This design was run with a modified .lib file in place of the original IHP SG13G2 PDK's. Gate delays, capacitances and power were changed (see the excerpt below), so these are not the results of the original IHP SG13G2. The PDK's .lef, .gds and wire RC files are unchanged.

**src/rtl/clkdiv_slow_fifo.sv**
```systemverilog
// Fast-domain FIFO whose head is presented to a divided slow clock on update edges.
// Optional macro CLKDIV_SLOW_FIFO_DROP_CNT_EN adds a saturating refused-write counter.
module clkdiv_slow_fifo #(
    parameter  int DATA_W = 32,
    parameter  int DEPTH  = 4,
    localparam int AW     = $clog2(DEPTH)
) (
    input  logic              CLK,
    input  logic              RST_N,
    input  logic              preedge_i,
    input  logic              enq_valid_i,
    input  logic [DATA_W-1:0] enq_data_i,
    output logic              enq_ready_o,
    output logic              slow_valid_o,
    output logic [DATA_W-1:0] slow_data_o,
    input  logic              slow_deq_i,
`ifdef CLKDIV_SLOW_FIFO_DROP_CNT_EN
    output logic [7:0]        drop_cnt_o,
`endif
    output logic [AW:0]       count_o
);

    localparam logic [AW:0] FULL_COUNT = (AW + 1)'(DEPTH);

    logic [DATA_W-1:0] ring [DEPTH];
    logic [AW-1:0]     wr_ptr;
    logic [AW-1:0]     rd_ptr;
    logic [AW:0]       count_next;
    logic              push;
    logic              consumed;
    logic              pop;

    // The pop decision uses the registered count, so a word written on an
    // update edge cannot bypass into the output register on that same edge.
    assign push     = enq_valid_i & enq_ready_o;
    assign consumed = slow_valid_o & slow_deq_i;
    assign pop      = preedge_i & (~slow_valid_o | consumed) & (count_o != '0);

    always_comb begin
        count_next = count_o;
        case ({push, pop})
            2'b10:   count_next = count_o + 1'b1;
            2'b01:   count_next = count_o - 1'b1;
            default: count_next = count_o;
        endcase
    end

    always_ff @(posedge CLK) begin
        if (push) begin
            ring[wr_ptr] <= enq_data_i;
        end
    end

    always_ff @(posedge CLK or negedge RST_N) begin
        if (!RST_N) begin
            wr_ptr       <= '0;
            rd_ptr       <= '0;
            count_o      <= '0;
            enq_ready_o  <= 1'b1;
            slow_valid_o <= 1'b0;
            slow_data_o  <= '0;
        end else begin
            if (push) begin
                wr_ptr <= wr_ptr + 1'b1;
            end
            if (pop) begin
                rd_ptr       <= rd_ptr + 1'b1;
                slow_data_o  <= ring[rd_ptr];
                slow_valid_o <= 1'b1;
            end else if (preedge_i && consumed) begin
                slow_valid_o <= 1'b0;
            end
            count_o     <= count_next;
            enq_ready_o <= (count_next < FULL_COUNT);
        end
    end

`ifdef CLKDIV_SLOW_FIFO_DROP_CNT_EN
    always_ff @(posedge CLK or negedge RST_N) begin
        if (!RST_N) begin
            drop_cnt_o <= 8'd0;
        end else if (enq_valid_i && !enq_ready_o && (drop_cnt_o != 8'hFF)) begin
            drop_cnt_o <= drop_cnt_o + 8'd1;
        end
    end
`endif

endmodule

```
**config.mk**
```make
export PLATFORM = ihp-sg13g2
export DESIGN_NAME = clkdiv_slow_fifo
export DESIGN_NICKNAME = d
export VERILOG_FILES = /design/src/rtl/clkdiv_slow_fifo.sv
export SDC_FILE = /design/constraint.sdc
export NUM_CORES = 1
export LEC_CHECK = 0
export ABC_AREA = 1
export BUFFER_PORTS_ARGS = -buffer_cell sg13g2_buf_2
export CORE_AREA = 24 24 182 216
export CTS_BUF_LIST = sg13g2_buf_8 sg13g2_buf_16
export CTS_CLUSTER_SIZE = 4
export DETAILED_ROUTE_END_ITERATION = 8
export DIE_AREA = 0 0 206 240
export GPL_ROUTABILITY_DRIVEN = 0
export HOLD_SLACK_MARGIN = 0.12
export LIB_FILES = /design/modified/sg13g2_stdcell_typ_1p20V_25C.lib
export PLACE_DENSITY = 0.71
export REMOVE_ABC_BUFFERS = 1
export SYNTH_ARGS = -nofsm -noshare
export SYNTH_HDL_FRONTEND = slang
export SYNTH_SLANG_ARGS = --single-unit
```
**constraint.sdc**
```tcl
create_clock -name CLK -period 2 [get_ports CLK]
set_input_delay 0.4 -clock CLK [delete_from_list [all_inputs] [get_ports CLK]]
set_output_delay 0.4 -clock CLK [all_outputs]
set_load 0.01 [all_outputs]
```
**ihp-sg13g2_excerpts/config.mk**
```make
# From ihp-sg13g2/config.mk (excerpt)
# A value set with ?= is a default, which the design's own settings replace.
export DONT_USE_CELLS += \
sg13g2_lgcp_1 \
sg13g2_sighold \
sg13g2_slgcp_1 \
sg13g2_dfrbp_2
export IO_PLACER_V ?= Metal2
export IO_PLACER_H ?= Metal3
export CORE_MARGIN ?= 17.5
export PLACE_DENSITY ?= 0.65
export MIN_ROUTING_LAYER    ?= Metal2
export MAX_ROUTING_LAYER    ?= Metal5
```
**ihp-sg13g2_excerpts/tech.lef**
```lef
# From ihp-sg13g2/lef/sg13g2_tech.lef (excerpt)
LAYER Metal2
  TYPE ROUTING ;
  DIRECTION VERTICAL ;
  PITCH 0.48 ;
  WIDTH 0.20 ;
END Metal2
LAYER Metal3
  TYPE ROUTING ;
  DIRECTION HORIZONTAL ;
  PITCH 0.42 ;
  WIDTH 0.20 ;
END Metal3
LAYER Metal4
  TYPE ROUTING ;
  DIRECTION VERTICAL ;
  PITCH 0.48 ;
  WIDTH 0.20 ;
END Metal4
LAYER Metal5
  TYPE ROUTING ;
  DIRECTION HORIZONTAL ;
  PITCH 0.42 ;
  WIDTH 0.20 ;
END Metal5
# From ihp-sg13g2/lef/sg13g2_stdcell.lef (excerpt)
SITE CoreSite
  CLASS CORE ;
  SIZE 0.48 BY 3.78 ;
END CoreSite
```
**ihp-sg13g2_excerpts/setRC.tcl**
```tcl
# From ihp-sg13g2/setRC.tcl (excerpt)
# kohm/um and pF/um, for estimates until the routed wires are extracted.
set_layer_rc -layer Metal2 -resistance 2.53519E-03 -capacitance 1.69121E-04
set_layer_rc -layer Metal3 -resistance 1.54329E-03 -capacitance 1.82832E-04
set_layer_rc -layer Metal4 -resistance 6.31424E-04 -capacitance 1.66454E-04
set_layer_rc -layer Metal5 -resistance 6.84051E-04 -capacitance 8.57431E-05
set_wire_rc -signal -resistance 2.07259E-03 -capacitance 1.73072E-04
set_wire_rc -clock -resistance 2.48603E-03 -capacitance 1.44812E-04
```
**ihp-sg13g2_excerpts/modified/cells.lib**
```liberty
/* Modified .lib (not the original IHP SG13G2 values) */
/* An excerpt, not the whole library; the values are the modified ones that the flow read. It holds,
   for a selection of cell families, the type with the most instances after synthesis (run 1). It
   also covers part of the worst setup path after layout (run 1). Some of that path's arcs have
   their delay table, with only the index points near the path's slews and loads. Where several
   tables fit an arc's edges, the slowest sets its delay; tables that set no delay on this path are
   left out. Further tables are examples, with their first few index points only. Other cells,
   attributes and tables are omitted. */
/* /design/modified/sg13g2_stdcell_typ_1p20V_25C.lib (modified) */
library (sg13g2_stdcell_typ_1p20V_25C) {
  delay_model : table_lookup;
  capacitive_load_unit (1,pf);
  leakage_power_unit : "1pW";
  time_unit : "1ns";
  voltage_unit : "1V";
  nom_voltage : 1.2;
  power_lut_template (POWER_7x7ds1) {
    variable_1 : input_transition_time;
    variable_2 : total_output_net_capacitance;
  }
  lu_table_template (TIMING_DELAY_7x7ds1) {
    variable_1 : input_net_transition;
    variable_2 : total_output_net_capacitance;
  }
  power_lut_template (passive_POWER_7x1ds1) {
    variable_1 : input_transition_time;
  }
  cell (sg13g2_a21oi_1) {
    area : 9.072;
    cell_leakage_power : 101.885;
    pin (Y) {
      direction : "output";
      function : "!((A1*A2)+B1)";
      internal_power () {
        related_pin : "B1";
        rise_power (POWER_7x7ds1) {
          index_1 ("0.0186, 0.0966");
          index_2 ("0.001, 0.0234");
          values ( \
            "0.00125672, 0.00150747", \
            "0.00122341, 0.00136801" \
          );
        }
      }
    }
    pin (A1) {
      direction : "input";
      capacitance : 0.00406879;
      rise_capacitance : 0.00403099;
      fall_capacitance : 0.00410659;
    }
    pin (A2) {
      direction : "input";
      capacitance : 0.00411681;
      rise_capacitance : 0.00417936;
      fall_capacitance : 0.00405427;
    }
    pin (B1) {
      direction : "input";
      capacitance : 0.00388569;
      rise_capacitance : 0.00398088;
      fall_capacitance : 0.00379052;
    }
  }
  cell (sg13g2_a21oi_2) {
    area : 14.5152;
    pin (Y) {
      direction : "output";
      function : "!((A1*A2)+B1)";
      timing () {
        related_pin : "B1";
        timing_sense : negative_unate;
        timing_type : combinational;
        when : "(A1 * !A2)";
        cell_rise (TIMING_DELAY_7x7ds1) {
          index_1 ("0.0186, 0.0966");
          index_2 ("0.001, 0.0468");
          values ( \
            "0.0273355, 0.120495", \
            "0.0449169, 0.144455" \
          );
        }
      }
    }
    pin (A1) {
      direction : "input";
      capacitance : 0.0078476;
      rise_capacitance : 0.00777345;
      fall_capacitance : 0.00792175;
    }
    pin (A2) {
      direction : "input";
      capacitance : 0.00820838;
      rise_capacitance : 0.00833134;
      fall_capacitance : 0.00808542;
    }
    pin (B1) {
      direction : "input";
      capacitance : 0.00761415;
      rise_capacitance : 0.00780523;
      fall_capacitance : 0.00742306;
    }
  }
  cell (sg13g2_and3_1) {
    area : 12.7008;
    cell_leakage_power : 70.3978;
    pin (X) {
      direction : "output";
      function : "(A*B*C)";
      timing () {
        related_pin : "A";
        timing_sense : positive_unate;
        timing_type : combinational;
        cell_rise (TIMING_DELAY_7x7ds1) {
          index_1 ("0.0186, 0.0966");
          index_2 ("0.001, 0.0234");
          values ( \
            "0.0611323, 0.112545", \
            "0.082756, 0.134516" \
          );
        }
      }
    }
    pin (A) {
      direction : "input";
      capacitance : 0.00268786;
      rise_capacitance : 0.00268032;
      fall_capacitance : 0.0026954;
    }
    pin (B) {
      direction : "input";
      capacitance : 0.00266527;
      rise_capacitance : 0.00270992;
      fall_capacitance : 0.00262063;
    }
    pin (C) {
      direction : "input";
      capacitance : 0.00267383;
      rise_capacitance : 0.00273121;
      fall_capacitance : 0.00261645;
    }
  }
  cell (sg13g2_buf_1) {
    area : 7.2576;
    pin (X) {
      direction : "output";
      function : "A";
      timing () {
        related_pin : "A";
        timing_sense : positive_unate;
        timing_type : combinational;
        cell_rise (TIMING_DELAY_7x7ds1) {
          index_1 ("0.0966, 0.174, 0.3294, 0.6408");
          index_2 ("0.039, 0.0648");
          values ( \
            "0.223735, 0.30704", \
            "0.248638, 0.332084", \
            "0.285576, 0.368645", \
            "0.338856, 0.421819" \
          );
        }
      }
    }
    pin (A) {
      direction : "input";
      capacitance : 0.00296504;
      rise_capacitance : 0.00300348;
      fall_capacitance : 0.00292661;
    }
  }
  cell (sg13g2_buf_8) {
    area : 23.5872;
    cell_leakage_power : 360.199;
    pin (X) {
      direction : "output";
      function : "A";
    }
    pin (A) {
      direction : "input";
      capacitance : 0.0112212;
      rise_capacitance : 0.0114086;
      fall_capacitance : 0.0110338;
    }
  }
  cell (sg13g2_dfrbpq_1) {
    area : 48.9888;
    cell_leakage_power : 439.044;
    pin (Q) {
      direction : "output";
      function : "IQ";
      timing () {
        related_pin : "CLK";
        timing_sense : non_unate;
        timing_type : rising_edge;
        cell_fall (TIMING_DELAY_7x7ds1) {
          index_1 ("0.0186, 0.0966, 0.174");
          index_2 ("0.001, 0.0234");
          values ( \
            "0.160456, 0.217483", \
            "0.19957, 0.256727", \
            "0.225864, 0.282991" \
          );
        }
      }
    }
    pin (CLK) {
      direction : "input";
      capacitance : 0.00293586;
      rise_capacitance : 0.00314751;
      fall_capacitance : 0.00268893;
      internal_power () {
        rise_power (passive_POWER_7x1ds1) {
          index_1 ("0.0186, 0.0966, 0.174");
          values ( \
            "0.00784323, 0.00756895, 0.0075877" \
          );
        }
      }
    }
    pin (D) {
      direction : "input";
      capacitance : 0.0015048;
      rise_capacitance : 0.0014941;
      fall_capacitance : 0.0015155;
    }
    pin (RESET_B) {
      direction : "input";
      capacitance : 0.00539186;
      rise_capacitance : 0.00540239;
      fall_capacitance : 0.00538308;
    }
    ff (IQ,IQN) {
      clear : "RESET_B'";
      clocked_on : "CLK";
      next_state : "D";
    }
  }
  cell (sg13g2_inv_1) {
    area : 5.4432;
    cell_leakage_power : 41.5821;
    pin (Y) {
      direction : "output";
      function : "!(A)";
    }
    pin (A) {
      direction : "input";
      capacitance : 0.00329757;
      rise_capacitance : 0.00335708;
      fall_capacitance : 0.00323807;
    }
  }
  cell (sg13g2_inv_4) {
    area : 10.8864;
    pin (Y) {
      direction : "output";
      function : "!(A)";
      timing () {
        related_pin : "A";
        timing_sense : negative_unate;
        timing_type : combinational;
        cell_rise (TIMING_DELAY_7x7ds1) {
          index_1 ("0.0186, 0.0966");
          index_2 ("0.001, 0.0936");
          values ( \
            "0.0175455, 0.0886301", \
            "0.0326193, 0.133165" \
          );
        }
      }
    }
    pin (A) {
      direction : "input";
      capacitance : 0.0129043;
      rise_capacitance : 0.0131356;
      fall_capacitance : 0.0126728;
    }
  }
  cell (sg13g2_nand2_1) {
    area : 7.2576;
    cell_leakage_power : 52.8096;
    pin (Y) {
      direction : "output";
      function : "!(A*B)";
    }
    pin (A) {
      direction : "input";
      capacitance : 0.00380943;
      rise_capacitance : 0.00386448;
      fall_capacitance : 0.00375437;
    }
    pin (B) {
      direction : "input";
      capacitance : 0.00393112;
      rise_capacitance : 0.00408676;
      fall_capacitance : 0.00377546;
    }
  }
  cell (sg13g2_nand2_2) {
    area : 10.8864;
    pin (Y) {
      direction : "output";
      function : "!(A*B)";
      timing () {
        related_pin : "A";
        timing_sense : negative_unate;
        timing_type : combinational;
        cell_fall (TIMING_DELAY_7x7ds1) {
          index_1 ("0.0186, 0.0966");
          index_2 ("0.001, 0.0468, 0.078");
          values ( \
            "0.0283142, 0.131057, 0.198885", \
            "0.0496375, 0.173283, 0.241935" \
          );
        }
      }
    }
    pin (A) {
      direction : "input";
      capacitance : 0.00738094;
      rise_capacitance : 0.00750317;
      fall_capacitance : 0.00725872;
    }
    pin (B) {
      direction : "input";
      capacitance : 0.00754133;
      rise_capacitance : 0.00785705;
      fall_capacitance : 0.00722561;
    }
  }
  cell (sg13g2_nor2_1) {
    area : 7.2576;
    cell_leakage_power : 39.8033;
    pin (Y) {
      direction : "output";
      function : "!(A+B)";
      timing () {
        related_pin : "B";
        timing_sense : negative_unate;
        timing_type : combinational;
        cell_fall (TIMING_DELAY_7x7ds1) {
          index_1 ("0.174, 0.3294");
          index_2 ("0.001, 0.0234");
          values ( \
            "0.0567253, 0.160323", \
            "0.071624, 0.213781" \
          );
        }
      }
      internal_power () {
        related_pin : "B";
        rise_power (POWER_7x7ds1) {
          index_1 ("0.0186, 0.0966");
          index_2 ("0.001, 0.0234");
          values ( \
            "0.00118087, 0.00140174", \
            "0.00113677, 0.00126783" \
          );
        }
      }
    }
    pin (A) {
      direction : "input";
      capacitance : 0.00282783;
      rise_capacitance : 0.00280133;
      fall_capacitance : 0.00285434;
    }
    pin (B) {
      direction : "input";
      capacitance : 0.00271473;
      rise_capacitance : 0.00278328;
      fall_capacitance : 0.00264617;
    }
  }
  cell (sg13g2_nor3_2) {
    area : 16.3296;
    pin (Y) {
      direction : "output";
      function : "!(A+B+C)";
      timing () {
        related_pin : "C";
        timing_sense : negative_unate;
        timing_type : combinational;
        cell_rise (TIMING_DELAY_7x7ds1) {
          index_1 ("0.0966, 0.174");
          index_2 ("0.001, 0.0468");
          values ( \
            "0.0723085, 0.294153", \
            "0.0871427, 0.325986" \
          );
        }
      }
    }
    pin (A) {
      direction : "input";
      capacitance : 0.00535651;
      rise_capacitance : 0.00529534;
      fall_capacitance : 0.00541769;
    }
    pin (B) {
      direction : "input";
      capacitance : 0.00534917;
      rise_capacitance : 0.00534764;
      fall_capacitance : 0.0053507;
    }
    pin (C) {
      direction : "input";
      capacitance : 0.00518182;
      rise_capacitance : 0.00534113;
      fall_capacitance : 0.0050225;
    }
  }
  cell (sg13g2_o21ai_1) {
    area : 9.072;
    cell_leakage_power : 75.984;
    pin (Y) {
      direction : "output";
      function : "!((A1+A2)*B1)";
      timing () {
        related_pin : "A1";
        timing_sense : negative_unate;
        timing_type : combinational;
        cell_rise (TIMING_DELAY_7x7ds1) {
          index_1 ("0.0186, 0.0966, 0.174");
          index_2 ("0.001, 0.0234");
          values ( \
            "0.0815466, 0.272825", \
            "0.116325, 0.312359", \
            "0.138938, 0.346193" \
          );
        }
      }
    }
    pin (A1) {
      direction : "input";
      capacitance : 0.0032704;
      rise_capacitance : 0.00336025;
      fall_capacitance : 0.00318055;
    }
    pin (A2) {
      direction : "input";
      capacitance : 0.00324038;
      rise_capacitance : 0.00342171;
      fall_capacitance : 0.00305905;
    }
    pin (B1) {
      direction : "input";
      capacitance : 0.00311334;
      rise_capacitance : 0.00320063;
      fall_capacitance : 0.00302605;
    }
  }
  cell (sg13g2_tiehi) {
    area : 7.2576;
    cell_leakage_power : 23.8071;
    pin (L_HI) {
      direction : "output";
      function : "1";
    }
  }
  cell (sg13g2_xnor2_1) {
    area : 14.5152;
    cell_leakage_power : 105.174;
    pin (Y) {
      direction : "output";
      function : "!(A^B)";
      timing () {
        related_pin : "A";
        timing_sense : non_unate;
        timing_type : combinational;
        cell_rise (TIMING_DELAY_7x7ds1) {
          index_1 ("0.0186, 0.0966");
          index_2 ("0.001, 0.0234");
          values ( \
            "0.0462367, 0.158453", \
            "0.0696471, 0.185796" \
          );
        }
      }
    }
    pin (A) {
      direction : "input";
      capacitance : 0.00719589;
      rise_capacitance : 0.00723837;
      fall_capacitance : 0.00715341;
    }
    pin (B) {
      direction : "input";
      capacitance : 0.00651304;
      rise_capacitance : 0.0065403;
      fall_capacitance : 0.00648577;
    }
  }
}
```
The following results are with the modified .lib, not the original.
=== The excerpt's cells in the synthesized netlist (run 1) ===
{| class="wikitable"
|+ Instances and area
! cell !! number !! area (um^2)
|-
| a21oi_1 || 174 || 1578.5
|-
| dfrbpq_1 || 169 || 8279.1
|-
| inv_1 || 136 || 740.3
|-
| nor2_1 || 111 || 805.6
|-
| o21ai_1 || 64 || 580.6
|-
| nand2_1 || 35 || 254.0
|-
| buf_8 || 23 || 542.5
|-
| a21oi_2 || 23 || 333.8
|-
| buf_1 || 13 || 94.3
|-
| xnor2_1 || 6 || 87.1
|-
| nand2_2 || 3 || 32.7
|-
| nor3_2 || 2 || 32.7
|-
| and3_1 || 2 || 25.4
|-
| inv_4 || 1 || 10.9
|-
| tiehi || 1 || 7.3
|-
| other types (11) || 81 || 1203.6
|-
| all cells || 844 || 14608.3
|}

=== Worst setup path after layout (run 1), arc by arc ===
With extracted wires. A load is pins plus wire; the timer also models wire resistance, so a delay can differ from the table's value at that load.

* Path type: register -> register
* Clock arrival at the launching flip-flop: 0.4887 ns

{| class="wikitable"
|+ Arcs
! cell !! timing arc !! edges !! wire delay to the input (ns) !! input transition (ns) !! load capacitance (pF) !! arc delay (ns)
|-
| dfrbpq_1 || CLK -> Q || rise -> fall || 0.0000 || 0.0298 || 0.0132 || 0.1972
|-
| inv_4 || A -> Y || fall -> rise || 0.0001 || 0.0508 || 0.0136 || 0.0351
|-
| nand2_2 || A -> Y || rise -> fall || 0.0001 || 0.0277 || 0.0522 || 0.1470
|-
| nor3_2 || C -> Y || fall -> rise || 0.0012 || 0.1639 || 0.0160 || 0.1624
|-
| buf_1 || A -> X || rise -> rise || 0.0001 || 0.1525 || 0.0527 || 0.2853
|-
| buf_1 || A -> X || rise -> rise || 0.0015 || 0.2543 || 0.0408 || 0.2731
|-
| nor2_1 || B -> Y || rise -> fall || 0.0007 || 0.1996 || 0.0089 || 0.0977
|-
| a21oi_2 || B1 -> Y || fall -> rise || 0.0001 || 0.0684 || 0.0021 || 0.0408
|}

* Arrival time: 1.7310 ns
* Data required time: 2.3695 ns
* Path slack: 0.6386 ns

The following results are with the modified .lib, not the original.
==> out/metrics.csv, run 1 <==
stage;metric;value;unit
setup_path;arrival;1.73;ns
detailed_routing;drtAntennaViolNets;0;
synth;synth.avg_cell_area;17.31;um^2
setup_path;worstReg2RegStart;enq_ready_o$_DFF_PN1_;
clocking;cts_setup_buffers;0;
detailed_routing;routed_wl;24790;um
run;maxCapViolCount;0;
placed_design;pre_cts_slack;0.4089;ns
sta;min_period_over_period;68.07;%
die;start_util;48.95;%
power;p_comb_share;25.6;%
clocking;cts_tree;done;
clocking;ctsHoldBuffers;0;
sta;fmax;734.5;MHz
sta;hold_viol;0;
setup_path;end_kind;flop;
synth;ys_seq_elements;169;
detailed_routing;firstDrtPassIters;5;
clocking;cts_buffers;49;
setup_path;path_class;reg -> reg;
power;leakage;428.1;nW
sta;skew;0.006663;ns
setup_path;max_stage_delay;0.29;ns
synth;synth_largest_area_cell;dfrbpq_1;
global_route;grtUsagemetal2;17.10;%
hold_path;hold_class;in -> reg;
layout;stdcell_count;1140;
die;io_pins;74;
sta;worst_hold_slack;0.1477;ns
setup_path;r2r_setup_slack;0.64;ns
global_route;use_metal4;0.03543;%
sta;fin_crit;1.361;ns
detailed_routing;via_per_inst;5.346;
synth;yosys_warnings;1;
sta;drv_fanout;1;
placed_design;placed_cells;1081;
sta;max-slew-margin-rel;86.60;%
synth;synth_area_leaders;dfrbpq_1 57%, a21oi_1 11%, nor2_1 5.5%;
die;die_x;206;um
status;violations;fanout limit;
synth;synth_top_area_share;56.67;%
global_route;grt_max_degree;17;
detailed_routing;drt_iter0_markers;262;
setup_path;crit_end;ring[0][20]$_DFFE_PP_;
clocking;clock-root-buffer;buf_8;
setup_path;crit_path_cell_trace;inv_4 -> nand2_2 -> nor3_2 -> buf_1 -> buf_1 -> nor2_1 -> a21oi_2;
sta;fin_ws;0.6386;ns
layout;fin_nets;1170;
synth;netlist_instances;844;
power;p_sw_share;34.95;%
global_route;antenna_found_initial;0;
layout;drive_gt1_share;16.40;%
power;p_int;7.441;mW
placed_design;dpl.hpwl;18580;um
setup_path;startpoint;enq_ready_o$_DFF_PN1_;
die;rows;50;
sta;tightest_slew;0.3360;ns
clocking;clk-insertion-delay-late;0.50;ns
synth;ys_types;26;
global_route;grt_pass1_vias;6299;
setup_path;cp-start-kind;flop;
sta;setup_viol;0;
power;p_sw;3.999;mW
clocking;postCtsResizedCells;0;
clocking;clkTransAtPathRegs;0.03;ns
die;dieHeight;240;um
global_route;grt_use_metal3;10.99;%
layout;num-fill-cells;1665;
global_route;track_usage;6.877;%
setup_path;rr_worst_depth;7;
placed_design;io_buffers;73;
sta;rsz0062_at_grt;false;
setup_path;crit_top_cell;buf_1;
status;outcome;finished, violations left;
clocking;htreeDepth;5;
power;pwr-share-seq;48.0;%
die;dieArea;0.04944;mm^2
power;peakVddDrop;13.22;mV
setup_path;required;2.37;ns
synth;syn_area;0.01461;mm^2
global_route;grt_busiest_layer;Metal2;
die;coreArea;0.02985;mm^2
power;p_per_area;660.9;mW/mm^2
sta;report.final.slew_viol_count;0;
global_route;grt_first_pass_wirelength;39660;um
detailed_routing;via_count;6095;
die;nWellTaps;0;
detailed_routing;drt_drc_violations_left;0;
detailed_routing;routedWlPerCell;21.75;um
layout;area_delta_synth_final;18.49;%
setup_path;critical_path.slowest_cell;buf_1;
clocking;cts_buffer_depth;3;
synth;seq_area_frac_synth;56.67;%
global_route;grt_overflow;0;
setup_path;worstPathMaxFanout;8;
layout;antenna_cells;0;
power;clock_power_share;26.5;%
clocking;cts.sinks;169;
setup_path;reg2reg_to;ring[0][20]$_DFFE_PP_;
==> metal layers <==
metal / vias to the layer above / wire length, um
Metal1: 3326 / -
Metal4: 0 / 196
Metal2: 2713 / 13630
Metal3: 56 / 10970
Metal5: - / 0
==> layout make-up <==
cell class / instances / area (um^2) / area share [%]
clock inverters: 9 / 48.99 / 0.2830
flip-flops and latches: 169 / 8279 / 47.83
tie cells: 128 / 929.0 / 5.366
repair buffers: 167 / 1413 / 8.165
inverters: 138 / 758.4 / 4.381
clock buffers: 49 / 1504 / 8.689
multi-input cells: 480 / 4378 / 25.29
==> power by group through the flow <==
| stage | clock [mW] | combinational (mW) | sequential [mW] |
|---|---|---|---|
| floorplan | 0 | 1.71 | 5.56 |
| global placement | 0 | 2.81 | 5.49 |
| detailed placement | 0 | 2.92 | 5.52 |
| CTS | 3.06 | 2.95 | 5.50 |
| global route | 3.21 | 3.41 | 5.63 |
| finish | 3.03 | 2.93 | 5.49 |
==> worst max-delay path: cells and delay by family (launching register included) <==
family / cells / cell delay (ns)
compound gates: 1 / 0.04
simple gates: 3 / 0.41
flops: 1 / 0.20
buf+inv: 3 / 0.60
==> how the worst min path moves through the flow <==
stage	start	to	depth (start not counted)
after floorplan	ring[1][12]$_DFFE_PP_	ring[1][12]$_DFFE_PP_	2
after global placement	slow_data_o[29]$_DFFE_PN0P_	slow_data_o[29]$_DFFE_PN0P_	2
after detailed placement	slow_data_o[29]$_DFFE_PN0P_	slow_data_o[29]$_DFFE_PN0P_	2
final	enq_data_i[12]	ring[1][12]$_DFFE_PP_	3
after CTS	enq_data_i[8]	ring[0][8]$_DFFE_PP_	3
after global routing	enq_data_i[10]	ring[1][10]$_DFFE_PP_	3
==> state kept, by name, indices dropped and copies added, names as in the netlist <==
| register | flops |
|---|---|
| ring | 128 |
| slow_data_o | 32 |
| count_o | 3 |
| rd_ptr | 2 |
| wr_ptr | 2 |
| enq_ready_o | 1 |
| slow_valid_o | 1 |
==> logic make-up after synthesis <==
group / share of synthesized area, %
DFF: 56.67
other: 0.04968
xor gates and xnor gates: 0.5962
buffers and inverters: 13.31
AOI/OAI and AO/OA: 19.44
and+or+nand+nor: 9.924
==> synth_stat cells, drive strengths merged <==
cell and n:
a21oi 197, a22oi 32, and2 2, and3 2
buf 56, dfrbpq 169, inv 138, nand2 38
nand4 1, nor2 134, nor2b 1, nor3 3
o21ai 64, tiehi 1, xnor2 6
==> cells in the final DEF (no fill, tap or decap), drive strengths merged <==
cell           n
buf          215
a21oi        197
dfrbpq       169
inv          147
nor2         134
tiehi        128
o21ai         64
nand2         38
a22oi         32
xnor2          6
nor3           3
and3           2
and2           2
nand4          1
nor2b          1
dlygate4sd3    1
==> through the flow <==
stage	area [um^2]	power [mW]	util (%)	TNS, ns
after floorplan	14340	7.274	-	-41.23
after global placement	15740	8.307	52.74	0
after detailed placement	15740	8.436	52.74	0
after CTS	17290	11.51	57.95	0
after global routing	17310	12.24	58.00	0
final	17310	11.44	58.00	0
Power figures use the tool's default switching activity.
==> run 2, diff against run 1 <==
--- a/config.mk
+++ b/config.mk
@@ -5,17 +5,17 @@
 export SDC_FILE = /design/constraint.sdc
 export NUM_CORES = 1
 export LEC_CHECK = 0
-export ABC_AREA = 1
+export ABC_AREA = 0
 export BUFFER_PORTS_ARGS = -buffer_cell sg13g2_buf_2
-export CORE_AREA = 24 24 182 216
+export CORE_AREA = 24 24 176 209
 export CTS_BUF_LIST = sg13g2_buf_8 sg13g2_buf_16
 export CTS_CLUSTER_SIZE = 4
 export DETAILED_ROUTE_END_ITERATION = 8
-export DIE_AREA = 0 0 206 240
+export DIE_AREA = 0 0 200 233
 export GPL_ROUTABILITY_DRIVEN = 0
 export HOLD_SLACK_MARGIN = 0.12
 export LIB_FILES = /design/modified/sg13g2_stdcell_typ_1p20V_25C.lib
-export PLACE_DENSITY = 0.71
+export PLACE_DENSITY = 0.75
 export REMOVE_ABC_BUFFERS = 1
 export SYNTH_ARGS = -nofsm -noshare
 export SYNTH_HDL_FRONTEND = slang
==> constraint.sdc (replaced) <==
create_clock -name CLK -period 1.18 [get_ports CLK]
set_input_delay 0.236 -clock CLK [delete_from_list [all_inputs] [get_ports CLK]]
set_output_delay 0.236 -clock CLK [all_outputs]
set_load 0.01 [all_outputs]
The following results are with the modified .lib, not the original.
==> run 2 against run 1 <==
Against the previous run: via count shrank 30%; largest power group unchanged; the run still ends with fanout limit unresolved; largest cell class unchanged; flip-flop and latch count is the same; core utilization grew 5.9 points; sequential share of layout area shrank 0.72 points; synthesized cell count shrank 49%; die area shrank 5.7%; count of clock-buffer cells in the layout is the same; global-route usage shrank 0.31 points.
==> out/metrics.csv, run 2 <==
stage;metric;value;unit
detailed_routing;drtAntennaViolNets;0;
global_route;grtUsagemetal2;17.11;%
global_route;grt_max_degree;17;
die;nWellTaps;0;
global_route;grt_pass1_vias;4818;
setup_path;reg2reg_to;slow_data_o[7]$_DFFE_PN0P_;
synth;synth_largest_area_cell;dfrbpq_1;
synth;ys_types;28;
synth;ys_seq_elements;169;
setup_path;startpoint;enq_valid_i;
sta;drv_fanout;1;
status;outcome;finished, violations left;
die;dieArea;0.04660;mm^2
global_route;grt_first_pass_wirelength;34910;um
setup_path;end_kind;flop;
synth;yosys_warnings;1;
global_route;grt_overflow;0;
detailed_routing;via_per_inst;5.614;
synth;netlist_top_cells_count;169 x dfrbpq_1, 157 x mux2_1, 32 x mux4_1, 11 x buf_8, 9 x buf_16;
synth;netlist_instances;427;
setup_path;rr_worst_depth;3;
detailed_routing;via_count;4272;
sta;fmax;893.2;MHz
layout;antenna_cells;0;
power;clock_power_share;25.2;%
layout;mostFrequentLayoutCell;dfrbpq_1;
layout;stdcell_count;761;
placed_design;placed_cells;658;
sta;skew;0.009956;ns
layout;fin_nets;791;
run;maxCapViolCount;0;
power;p_sw;5.356;mW
layout;reg.largest.list;ring (128), slow_data_o (32), count_o (3);
clocking;clkTransAtPathRegs;0.03;ns
global_route;track_usage;6.566;%
hold_path;hold_class;in -> reg;
setup_path;worstPathMaxFanout;8;
setup_path;worstReg2RegStart;rd_ptr[0]$_DFFE_PN0P_;
clocking;cts_buffer_depth;3;
clocking;clk-insertion-delay-late;0.49;ns
clocking;clock-root-buffer;buf_8;
power;leakage;401.3;nW
clocking;htreeDepth;5;
die;start_util;49.37;%
power;p_per_area;1154;mW/mm^2
layout;layout_common_cells;165 x dfrbpq_1, 157 x mux2_1, 128 x tiehi;
sta;hold_viol;0;
setup_path;r2r_setup_slack;0.07;ns
detailed_routing;drt_iter0_markers;162;
setup_path;arrival;1.49;ns
status;violations;fanout limit;
layout;drive_gt1_share;24.05;%
hold_path;min_from;enq_valid_i;
power;p_sw_share;26.38;%
sta;setup_viol;0;
detailed_routing;routed_wl;22480;um
placed_design;io_buffers;73;
detailed_routing;firstDrtPassIters;4;
die;rows;48;
synth;syn_area;0.01359;mm^2
clocking;cts_tree;done;
power;p_comb_share;28.5;%
hold_path;min_path_cells;6;
hold_path;min_to;count_o[1]$_DFFE_PN0P_;
setup_path;cp-start-kind;input port;
sta;max-slew-margin-rel;89.96;%
sta;report.final.slew_viol_count;0;
synth;yosysMostFrequentCell;dfrbpq_1;
detailed_routing;routedWlPerCell;29.54;um
setup_path;path_class;in -> reg;
global_route;antenna_found_initial;0;
placed_design;dpl.hpwl;16470;um
layout;largest_register_ffs;128;
sta;rsz0062_at_grt;true;
clocking;cts.sinks;169;
synth;seq_area_frac_synth;60.93;%
global_route;grt_use_metal3;9.820;%
layout;area_delta_synth_final;29.47;%
die;io_pins;74;
layout;final_util;63.92;%
sta;fin_crit;1.120;ns
setup_path;required;1.55;ns
die;dieHeight;233;um
power;power;20.30;mW
die;coreArea;0.02752;mm^2
synth;synth.avg_cell_area;31.82;um^2
power;pwr-share-seq;46.3;%
synth;synth_area_leaders;dfrbpq_1 61%, mux2_1 21%, mux4_1 9.0%;
synth;synth_top_area_share;60.93;%
layout;largest-register;ring;
power;p_int;14.94;mW
sta;tightest_slew;0.2516;ns
power;peakVddDrop;14.63;mV
global_route;use_metal4;0.07508;%
die;die_x;200;um
detailed_routing;drt_drc_violations_left;0;
clocking;cts_buffers;49;
sta;min_period_over_period;94.87;%
synth;ys.flop_type;dfrbpq_1;
global_route;grt_busiest_layer;Metal2;
-- run 2: changes by cell type after synthesis, sizes merged, moves of 2 or more --
cell    before  now
a21oi      197    3
mux2         0  161
inv        138    2
nor2       134    4
o21ai       64    0
nand2       38    5
mux4         0   32
a22oi       32    1
buf         56   29
nand2b       0    3
nor4         0    3
and3         2    0
-- run 2: stage by stage --
step	instance area [um^2]	setup TNS [ns]	hold WS (ns)	setup WS, ns
CTS	17410	0	0.1279	0.006822
detailed placement	15210	-2.405	0.3153	-0.08261
global route	17590	-0.2329	0.2627	-0.03290
global placement	15210	-1.640	0.3137	-0.06915
finish	17590	0	0.2999	0.06048
floorplan	13740	-66.98	0.3044	-0.7847
-- run 2: worst max-delay path, stage by stage --
cell and delay (ns):
buf_2 0.07, dlygate4sd3_1 0.44, nand2b_2 0.09, nor3_2 0.17, buf_8 0.18, buf_8 0.13, mux2_1 0.16
-- run 2: cell type report --
type,instances,area (um^2)
timing repair buffer,178,2295
sequential,169,8286
clock buffer,49,1504
multi-input combinational,226,4518
fill,1192,9928
clock inverter,9,48.99
tie,128,929.0
inverter,2,10.89
-- run 2: cells by family after synthesis --
family                 Yosys count  share of synthesized area (%)
other                            1                        0.05341
multiplexers                   193                          30.52
XOR/XNOR                         6                         0.6409
AND/OR/NAND/NOR                 23                          1.803
AO/OA/AOI/OAI                    4                         0.2801
flip-flops                     169                          60.93
buffers and inverters           31                          5.768
-- run 2: power groups by stage --
stage          combinational, mW  clock [mW]  sequential, mW
2_1_floorplan               3.73           0            9.45
3_3_place_gp                5.47           0            9.33
3_5_place_dp                5.57           0            9.45
4_1_cts                     5.73        5.18            9.42
5_1_grt                     6.27        5.42            9.64
6_report                    5.79        5.12            9.39
-- run 2: timing repair --
| item | 4_1_cts | 5_1_grt |
|---|---|---|
| hold buffers | 37 | 1 |
| endpoints found under the setup margin | 2 | 51 |
| hold endpoints to repair | 138 | 1 |
| pin swaps | 0 | 1 |
| gates resized for setup | 7 | 14 |
| setup buffers | 0 | 7 |
-- run 2: per-layer routing --
layer | routed length [um] | vias up
Metal1 | - | 2293
Metal3 | 9137 | 47
Metal5 | 0 | -
Metal2 | 13040 | 1932
Metal4 | 304 | 0
-- run 2: worst max path at each step --
stage / endpoint / slack (ns)
after floorplan: slow_data_o[0]$_DFFE_PN0P_ / -0.78
after CTS: count_o[1] / 0.007
after detailed placement: ring[3][29]$_DFFE_PP_ / -0.08
after global routing: slow_data_o[14]$_DFFE_PN0P_ / -0.03
after global placement: ring[3][13]$_DFFE_PP_ / -0.07
final: ring[2][9]$_DFFE_PP_ / 0.06
